[src/rtl/font_rom_arbiter.sv]
// rtl/font_rom_arbiter.sv - two-port fixed-priority font ROM arbiter with starvation guard
// Optional statistics counters enabled by defining FONTARB_STATS_EN.
module font_rom_arbiter #(
    parameter int ADDR_W   = 6,
    parameter int DATA_W   = 8,
    parameter int MAX_WAIT = 7
) (
    input  logic              clk,
    input  logic              reset_n,
    input  logic              req0,
    input  logic [ADDR_W-1:0] addr0,
    output logic              gnt0,
    output logic              valid0,
    output logic [DATA_W-1:0] data0,
    input  logic              req1,
    input  logic [ADDR_W-1:0] addr1,
    output logic              gnt1,
    output logic              valid1,
    output logic [DATA_W-1:0] data1,
    output logic [ADDR_W-1:0] rom_addr,
    input  logic [DATA_W-1:0] rom_data
`ifdef FONTARB_STATS_EN
    ,
    output logic [15:0]       conflict_cnt,
    output logic [15:0]       force_cnt
`endif
);

    localparam logic [7:0] MAX_WAIT_C = 8'(MAX_WAIT);

    logic [7:0]        wait_cnt_q, wait_cnt_d;
    logic [ADDR_W-1:0] rom_addr_q;
    logic              tag1_v_q, tag1_p_q, tag2_v_q, tag2_p_q;
    logic [DATA_W-1:0] data0_q, data1_q;
    logic              force1;

    assign force1 = (wait_cnt_q == MAX_WAIT_C);

    // Grants are gated by reset so nothing is issued while the block is held.
    always_comb begin
        gnt0     = 1'b0;
        gnt1     = 1'b0;
        rom_addr = rom_addr_q;
        if (reset_n) begin
            if (req1 && (force1 || !req0)) begin
                gnt1     = 1'b1;
                rom_addr = addr1;
            end else if (req0) begin
                gnt0     = 1'b1;
                rom_addr = addr0;
            end
        end
    end

    always_comb begin
        wait_cnt_d = wait_cnt_q;
        if (!req1 || gnt1)
            wait_cnt_d = 8'd0;
        else if (wait_cnt_q < MAX_WAIT_C)
            wait_cnt_d = wait_cnt_q + 8'd1;
    end

    // Stage 1 tags the cycle the ROM sees the address; stage 2 marks returned data.
    always_ff @(posedge clk or negedge reset_n) begin
        if (!reset_n) begin
            wait_cnt_q <= 8'd0;
            rom_addr_q <= '0;
            tag1_v_q   <= 1'b0;
            tag1_p_q   <= 1'b0;
            tag2_v_q   <= 1'b0;
            tag2_p_q   <= 1'b0;
            data0_q    <= '0;
            data1_q    <= '0;
        end else begin
            wait_cnt_q <= wait_cnt_d;
            rom_addr_q <= rom_addr;
            tag1_v_q   <= gnt0 || gnt1;
            tag1_p_q   <= gnt1;
            tag2_v_q   <= tag1_v_q;
            tag2_p_q   <= tag1_p_q;
            if (tag1_v_q && !tag1_p_q)
                data0_q <= rom_data;
            if (tag1_v_q && tag1_p_q)
                data1_q <= rom_data;
        end
    end

    assign valid0 = tag2_v_q && !tag2_p_q;
    assign valid1 = tag2_v_q && tag2_p_q;
    assign data0  = data0_q;
    assign data1  = data1_q;

`ifdef FONTARB_STATS_EN
    logic [15:0] conflict_q, force_q;

    always_ff @(posedge clk or negedge reset_n) begin
        if (!reset_n) begin
            conflict_q <= 16'd0;
            force_q    <= 16'd0;
        end else begin
            if (req0 && req1 && conflict_q != 16'hFFFF)
                conflict_q <= conflict_q + 16'd1;
            // Only a forced win over a pending port 0 request counts.
            if (gnt1 && force1 && req0 && force_q != 16'hFFFF)
                force_q <= force_q + 16'd1;
        end
    end

    assign conflict_cnt = conflict_q;
    assign force_cnt    = force_q;
`endif

endmodule

[config.mk]
export PLATFORM = ihp-sg13g2
export DESIGN_NAME = font_rom_arbiter
export DESIGN_NICKNAME = d
export VERILOG_FILES = /design/src/rtl/font_rom_arbiter.sv
export SDC_FILE = /design/constraint.sdc
export NUM_CORES = 1
export LEC_CHECK = 0
export ABC_CLOCK_PERIOD_IN_PS = 1100
export BUFFER_PORTS_ARGS = -buffer_cell sg13g2_buf_2
export CAP_MARGIN = 30
export CORE_AREA = 17 17 95 98
export CTS_CLUSTER_DIAMETER = 50
export CTS_CLUSTER_SIZE = 5
export DETAILED_ROUTE_END_ITERATION = 8
export DIE_AREA = 0 0 112 115
export HOLD_SLACK_MARGIN = 0.05
export PLACE_DENSITY = 0.85
export SETUP_SLACK_MARGIN = 0.05
export SLEW_MARGIN = 20
export SYNTH_ARGS = -nofsm -noshare
export SYNTH_HDL_FRONTEND = slang
export SYNTH_SLANG_ARGS = --single-unit
[constraint.sdc]
create_clock -name clk -period 1.1 [get_ports clk]
set_clock_uncertainty 0.15 [all_clocks]
set_input_delay 0.11 -clock clk [delete_from_list [all_inputs] [get_ports clk]]
set_output_delay 0.11 -clock clk [all_outputs]
set_load 0.01 [all_outputs]
==> results of run 1 <==
[sequential cells by signal, summed over array words and instances (netlist names)]
signal and flops:
wait_cnt_q 8, tag2_p_q 1, data0 8, tag1_v_q 1, rom_addr_q 6, tag2_v_q 1
data1 8, tag1_p_q 1
[where the power goes]
part           internal, mW  switching, mW  total [mW]
clock network         0.326          0.296       0.622
logic                 0.247          0.198       0.445
registers              1.85         0.0547        1.91
[repair_timing]
item,4_1_cts,5_1_grt
setup endpoints to repair,23,23
gates resized for setup,1,10
endpoints found under the hold margin,23,7
hold buffers,9,1
pin swaps,8,11
setup buffers,11,19
[area by class of cell]
cell class,instances,share of cell area (%)
clock buffers,10,3.57
clock inverters,6,0.845
inverters,14,1.97
multi-input cells,83,25.1
flip-flops and latches,34,43.1
repair buffers,100,25.4
[stage by stage]
stage	setup slack, ns	hold WS [ns]
finish	-0.376	-0.0709
global route	-0.452	-0.0782
CTS	-0.368	-0.0774
detailed placement	-0.131	0.0734
global placement	-0.0640	0.0695
floorplan	-0.0504	0.0570
[kinds of logic after synthesis]
| logic type | Yosys count | synth area share, % |
|---|---|---|
| AOI/OAI and AO/OA | 24 | 9.92 |
| buffers and inverters | 16 | 4.20 |
| muxes | 17 | 11.3 |
| and+or+nand+nor | 42 | 13.4 |
| DFF | 34 | 61.2 |
[cells in the mapped netlist]
cell type / number
nand2b_1: 2
nor2b_1: 10
dfrbpq_1: 34
buf_8: 1
a221oi_1: 6
buf_4: 1
a21oi_1: 3
o21ai_1: 7
nand2_1: 4
and4_1: 1
a21o_1: 1
inv_1: 14
or2_1: 2
nor3_1: 2
and2_1: 9
a22oi_1: 6
nor2_1: 11
or4_1: 1
a21oi_2: 1
mux2_1: 17
[how the worst max path moves through the flow]
stage,from,endpoint,slack (ns),cells after the start
global placement,wait_cnt_q[5]$_DFFE_PN0P_,rom_addr[0],-0.06,5
detailed placement,wait_cnt_q[5]$_DFFE_PN0P_,rom_addr[4],-0.13,5
global route,wait_cnt_q[4]$_DFFE_PN0P_,rom_addr[2],-0.45,5
CTS,wait_cnt_q[4]$_DFFE_PN0P_,rom_addr[4],-0.37,5
finish,wait_cnt_q[3]$_DFFE_PN0P_,rom_addr[4],-0.38,5
floorplan,wait_cnt_q[5]$_DFFE_PN0P_,rom_addr_q[0]$_DFF_PN0_,-0.05,5
[routing by layer]
metal   track usage, %  part of all wire [%]
Metal2            16.8                    53
Metal3            10.2                    47
Metal4               0                  0.63
Metal5               0                     0
[critical path, cell delays in order, from the launching register on]
cell	delay (ns)
dfrbpq_1	0.18
or2_1	0.12
or4_1	0.26
buf_8	0.11
a221oi_1	0.19
buf_2	0.14
==> reports/metrics.yaml, run 1 <==
min_path_cells: 3
core_area_um2: 5840
first_pass_iters: 4
yosysSeqAreaShare_pct: 61.2
syn_to_final_growth_pct: 41.9
setup_viol: 22
dp_cells: 213
hold_viol_final: 4
leakage_nw: 152
min_from: "addr1[5]"
yosysTopAreaCell: "dfrbpq_1"
root_buffer: "buf_4"
r2r_setup_slack_ns: -0.20
cts.reportedPaths.clkPinSlew_ns: 0.04
worst_pin_slew_ns: 0.248
fmax_mhz: 678
place_hpwl_um: 4230
portBuffers: 49
antenna_found_initial: 0
power.density_nw_per_um2: 770
synth_top_area_share_pct: 61.2
maxSlewViolCount: 0
routed_wl_um: 5740
rr_worst_depth: 6
drt-metal2-wl_um: 3030
synth.avg_cell_area_um2: 20.5
holdWs_ns: -0.0709
totalPowerFinal_mw: 2.98
hp-class: "in -> reg"
layout_commonest_cell: "buf_2"
metal3WireLength_um: 2680
rr_endpoint: "rom_addr_q[2]$_DFF_PN0_"
rows: 20
initial_core_util_pct: 46.6
cap_violations: 0
grt_pass1_wl_um: 8920
finalNonFillerCells: 247
final_cell_mix: "55 x buf_2, 33 x dfrbpq_1, 32 x buf_1"
tap_cells: 0
cts_buffers: 9
tritoncts: "done"
crit_path_end_kind: "output pin"
htree_num_levels: 3
syn_nets: 157
vias: 1315
wl_per_cell_um: 23.2
crit_arrival_ns: 1.22
slew_headroom_pct: 90.1
die_w_um: 112
grt_setup_unrepaired: "yes"
period_share_pct: 134
gp_congestion: 0.565
grt_pass1_vias: 1361
insertion_delay_ns: 0.22
nets: 266
cp.required_ns: 0.84
final.setup.tns_ns: -4.10
crit_fanout: 6
fin_crit_ns: 1.48
final_area_um2: 3860
cp-start-kind: "flop"
clockBufferDepth: 2
ant_nets: 0
multi_input_area_um2: 969
die_h_um: 115
drc: 0
n_antenna_cell: 0
finalCoreUtilization_pct: 66.1
drive_gt1_share_pct: 30.8
yosysUniqueCellTypes: 20
status: "finished with violations"
ys_seq_elements: 34
avgViaCountPerCell: 5.32
hold_end: "rom_addr_q[5]$_DFF_PN0_"
dr.first_iter.drc_count: 75
critical_path_class: "reg -> out"
grtUsageTotal_pct: 6.51
synth_area_um2: 2720
overflow: 0
io_pins: 50
seq_area_um2: 1670
yosysWarnings: 1
synth_area_leaders: "dfrbpq_1 61%, mux2_1 11%, nor2b_1 3.3%"
peakVddDrop_mv: 5.22
cts.sinks: 34
dpl_cell_area_um2: 3400
grt_max_degree: 9
setup_ws_ns: -0.376
syn_inst: 133
wl_metal4_um: 36
reg2reg_from: "wait_cnt_q[3]$_DFFE_PN0P_"
die_area_um2: 12900
fillers: 284
violations: "negative hold slack, negative setup slack"
drv_fanout: 0
(Power assumes the default switching activity.)
==> run 2: changes to the inputs <==
--- a/config.mk
+++ b/config.mk
@@ -15,6 +15,7 @@
 export DIE_AREA = 0 0 112 115
 export HOLD_SLACK_MARGIN = 0.05
 export PLACE_DENSITY = 0.85
+export REMOVE_ABC_BUFFERS = 1
 export SETUP_SLACK_MARGIN = 0.05
 export SLEW_MARGIN = 20
 export SYNTH_ARGS = -nofsm -noshare
==> reports/metrics.yaml, run 2 (synthesis results as in run 1) <==
status: "finished with violations"
violations: "negative hold slack, negative setup slack"
peakVddDrop_mv: 7.63
cap_violations: 0
critical_path_class: "reg -> out"
hold_viol_final: 5
insertion_delay_ns: 0.22
totalPowerFinal_mw: 2.93
first_pass_iters: 4
cp.required_ns: 0.84
root_buffer: "buf_4"
hp-class: "in -> reg"
gp_congestion: 0.552
finalNonFillerCells: 236
ant_nets: 0
rows: 20
nets: 256
crit_path_end_kind: "output pin"
avgViaCountPerCell: 5.45
drc: 0
cts.reportedPaths.clkPinSlew_ns: 0.04
finalCoreUtilization_pct: 64.1
drive_gt1_share_pct: 29.7
io_pins: 50
slew_headroom_pct: 91.2
tritoncts: "done"
core_area_um2: 5840
final_cell_mix: "50 x buf_2, 33 x dfrbpq_1, 28 x buf_1"
grt_setup_unrepaired: "yes"
die_w_um: 112
grt_pass1_vias: 1378
dp_cells: 209
cts_buffers: 9
clockBufferDepth: 2
setup_viol: 20
tap_cells: 0
wl_per_cell_um: 23.4
holdWs_ns: -0.0581
vias: 1286
period_share_pct: 132
worst_pin_slew_ns: 0.221
dr.first_iter.drc_count: 87
setup_ws_ns: -0.356
die_h_um: 115
layout_commonest_cell: "buf_2"
routed_wl_um: 5520
place_hpwl_um: 4220
grt_pass1_wl_um: 9060
overflow: 0
portBuffers: 49
initial_core_util_pct: 46.6
maxSlewViolCount: 0
holdBufCountCts: 9
cts.sinks: 34
antenna_found_initial: 0
power.density_nw_per_um2: 781
die_area_um2: 12900
fin_crit_ns: 1.46
fillers: 295
htree_num_levels: 3
leakage_nw: 156
grt_max_degree: 9
drv_fanout: 0
cp-start-kind: "flop"
syn_to_final_growth_pct: 37.6
crit_fanout: 8
fmax_mhz: 687
grtUsageTotal_pct: 6.55
n_antenna_cell: 0
crit_arrival_ns: 1.20
-- run 2: worst paths after layout --
| path | to | slack (ns) | start | depth (start not counted) |
|---|---|---|---|---|
| min in group asynchronous | rom_addr_q[5]$_DFF_PN0_ | 0.07 | reset_n | 2 |
| max in group asynchronous | data0[5]$_DFFE_PN0P_ | 0.30 | reset_n | 3 |
| hold / removal | rom_addr_q[3]$_DFF_PN0_ | -0.06 | addr1[3] | 3 |
| setup / recovery | rom_addr[5] | -0.36 | wait_cnt_q[6]$_DFFE_PN0P_ | 5 |
| hold reg to reg | tag2_v_q$_DFF_PN0_ | 0.08 | tag1_v_q$_DFF_PN0_ | 0 |
| setup reg to reg | rom_addr_q[5]$_DFF_PN0_ | -0.11 | wait_cnt_q[6]$_DFFE_PN0P_ | 5 |
-- run 2: critical path: stages, from the launching register on --
cell	delay, ns
dfrbpq_1	0.18
or2_1	0.12
or4_1	0.23
a21oi_2	0.19
a221oi_1	0.15
buf_2	0.12
-- run 2: layout make-up --
class                      instances  area [um^2]  area share [%]
inverter                          14         76.2            2.03
timing repair buffer              90          865            23.1
sequential                        34         1670            44.5
clock inverter                     6         32.7           0.872
clock buffer                       9          131            3.49
multi-input combinational         83          974            26.0
-- run 2: per-layer routing --
| metal | GRT usage [%] | routed length [um] | vias up |
|---|---|---|---|
| Metal2 | 17.6 | 2940 | 583 |
| Metal3 | 9.70 | 2530 | 14 |
| Metal1 | - | - | 689 |
| Metal4 | 0 | 55 | 0 |
| Metal5 | 0 | 0 | - |
-- run 2: report_power, final --
group,switching (mW),internal (mW)
registers,0.0561,1.85
clock network,0.281,0.315
logic,0.191,0.229
-- run 2: what timing repair did --
action / CTS / global route
gates resized for setup: 4 / 4
pin swaps: 9 / 9
setup endpoints to repair: 22 / 23
setup buffers: 7 / 3
hold endpoints to repair: 23 / 7
-- run 2: through the flow --
step	setup slack [ns]	cell area [um^2]	TNS [ns]	hold WS [ns]
2_1_floorplan	-0.108	2690	-1.02	0.0501
3_3_place_gp	-0.0900	3380	-1.05	0.0752
3_5_place_dp	-0.126	3380	-1.69	0.0725
4_1_cts	-0.338	3740	-3.15	-0.0704
5_1_grt	-0.477	3750	-5.04	-0.0647
6_report	-0.356	3750	-3.17	-0.0581
==> run 3: changes to the inputs <==
--- a/config.mk
+++ b/config.mk
@@ -8,13 +8,13 @@
 export ABC_CLOCK_PERIOD_IN_PS = 1100
 export BUFFER_PORTS_ARGS = -buffer_cell sg13g2_buf_2
 export CAP_MARGIN = 30
-export CORE_AREA = 17 17 95 98
+export CORE_AREA = 17 17 96 99
 export CTS_CLUSTER_DIAMETER = 50
 export CTS_CLUSTER_SIZE = 5
 export DETAILED_ROUTE_END_ITERATION = 8
-export DIE_AREA = 0 0 112 115
+export DIE_AREA = 0 0 113 116
 export HOLD_SLACK_MARGIN = 0.05
-export PLACE_DENSITY = 0.85
+export PLACE_DENSITY = 0.83
 export REMOVE_ABC_BUFFERS = 1
 export SETUP_SLACK_MARGIN = 0.05
 export SLEW_MARGIN = 20
==> constraint.sdc (replaced) <==
create_clock -name clk -period 1.1 [get_ports clk]
set_clock_uncertainty 0.15 [all_clocks]
set_input_delay 0.055 -clock clk [delete_from_list [all_inputs] [get_ports clk]]
set_output_delay 0.055 -clock clk [all_outputs]
set_load 0.01 [all_outputs]
==> reports/metrics.yaml, run 3 (synthesis results as in run 1) <==
peakVddDrop_mv: 7.67
slew_headroom_pct: 90.2
place_hpwl_um: 3950
grt_pass1_vias: 1383
vias: 1319
io_pins: 50
leakage_nw: 180
syn_to_final_growth_pct: 42.8
insertion_delay_ns: 0.22
setup_viol: 20
initial_core_util_pct: 43.6
die_area_um2: 13100
root_buffer: "buf_4"
dpl_cell_area_um2: 3350
fmax_mhz: 705
finalCoreUtilization_pct: 62.3
avgViaCountPerCell: 5.36
layout_commonest_cell: "buf_2"
maxSlewViolCount: 0
grt_setup_unrepaired: "yes"
crit_arrival_ns: 1.21
portBuffers: 49
die_h_um: 116
cpMaxStageDelayCell: "or4_1"
hold_viol_final: 3
power.density_nw_per_um2: 761
cpPeakStageDelay_ns: 0.24
worst_pin_slew_ns: 0.246
cts.reportedPaths.clkPinSlew_ns: 0.04
rr_worst_depth: 5
cp.buffers_inverters: 2
min_path_cells: 3
cp-start-kind: "flop"
grt_max_degree: 9
cts.sinks: 34
crit_chain: "or2_1 > or4_1 > buf_1 > a221oi_1 > buf_2"
crit_path_end_kind: "output pin"
grtUsageTotal_pct: 6.27
tap_cells: 0
critical_path_class: "reg -> out"
crit_fanout: 3
r2r_setup_slack_ns: -0.13
ant_nets: 0
rows: 21
setup_ws_ns: -0.318
antenna_found_initial: 0
cp_top_family: "simple AND/OR/NAND/NOR gates"
routed_wl_um: 5810
htree_num_levels: 3
overflow: 0
die_w_um: 113
gp_congestion: 0.520
dr.first_iter.drc_count: 79
cap_violations: 0
drv_fanout: 0
nets: 266
holdWs_ns: -0.0588
tritoncts: "done"
dp_cells: 206
clockBufferDepth: 2
wl_per_cell_um: 23.6
n_antenna_cell: 0
final.setup.tns_ns: -2.87
cts_buffers: 9
fin_crit_ns: 1.42
cp.required_ns: 0.89
violations: "negative hold slack, negative setup slack"
hp-class: "in -> reg"
final_cell_mix: "52 x buf_2, 33 x dfrbpq_1, 25 x buf_1"
core_area_um2: 6250
finalNonFillerCells: 246
cp.depth: 5
period_share_pct: 129
grt_pass1_wl_um: 9110
first_pass_iters: 4
drc: 0
drive_gt1_share_pct: 27.2
final_area_um2: 3890
status: "finished with violations"
-- run 3: power breakdown --
group          switching, mW  internal (mW)
Clock                  0.298          0.315
Combinational          0.195          0.248
Sequential            0.0511           1.85
-- run 3: worst paths after layout --
path | start | end
min in group asynchronous | reset_n | rom_addr_q[4]$_DFF_PN0_
max in group asynchronous | reset_n | tag1_p_q$_DFF_PN0_
setup reg to reg | wait_cnt_q[6]$_DFFE_PN0P_ | rom_addr_q[3]$_DFF_PN0_
hold / removal | addr0[2] | rom_addr_q[2]$_DFF_PN0_
hold reg to reg | tag1_p_q$_DFF_PN0_ | tag2_p_q$_DFF_PN0_
setup / recovery | wait_cnt_q[6]$_DFFE_PN0P_ | rom_addr[3]
-- run 3: layer usage --
metal   vias up  part of all wire (%)  global-route usage [%]  routed length, um
Metal1      712                     -                       -                  -
Metal2      588                    54                    16.0               3120
Metal3       19                    45                    9.61               2600
Metal4        0                   1.7                   0.105                 99
Metal5        -                     0                       0                  0
-- run 3: through the flow --
| stage | hold WS (ns) | total power, mW | setup WS [ns] |
|---|---|---|---|
| 6_report | -0.0588 | 2.96 | -0.318 |
| 5_1_grt | -0.0424 | 3.08 | -0.409 |
| 4_1_cts | -0.0792 | 2.97 | -0.322 |
| 3_5_place_dp | 0.0680 | 2.30 | -0.105 |
| 3_3_place_gp | 0.0642 | 2.29 | -0.0602 |
| 2_1_floorplan | -0.00487 | 2.09 | -0.108 |
-- run 3: area by class of cell --
cell class | instances | area (um^2)
Clock buffer | 9 | 131
Inverter | 14 | 76.2
Clock inverter | 6 | 32.7
Sequential cell | 34 | 1670
Fill cell | 301 | 2360
Multi-Input combinational cell | 83 | 949
Timing Repair Buffer | 100 | 1030
-- run 3: worst min-delay path, stage by stage --
cell and delay, ns:
buf_2 0.06, nor2_1 0.06, a221oi_1 0.10
-- run 3: timing repair --
action	in CTS	in global routing
endpoints found under the hold margin	29	7
pin swaps	7	2
hold buffers	20	1
endpoints found under the setup margin	23	23
setup buffers	4	2
resized for setup	1	2
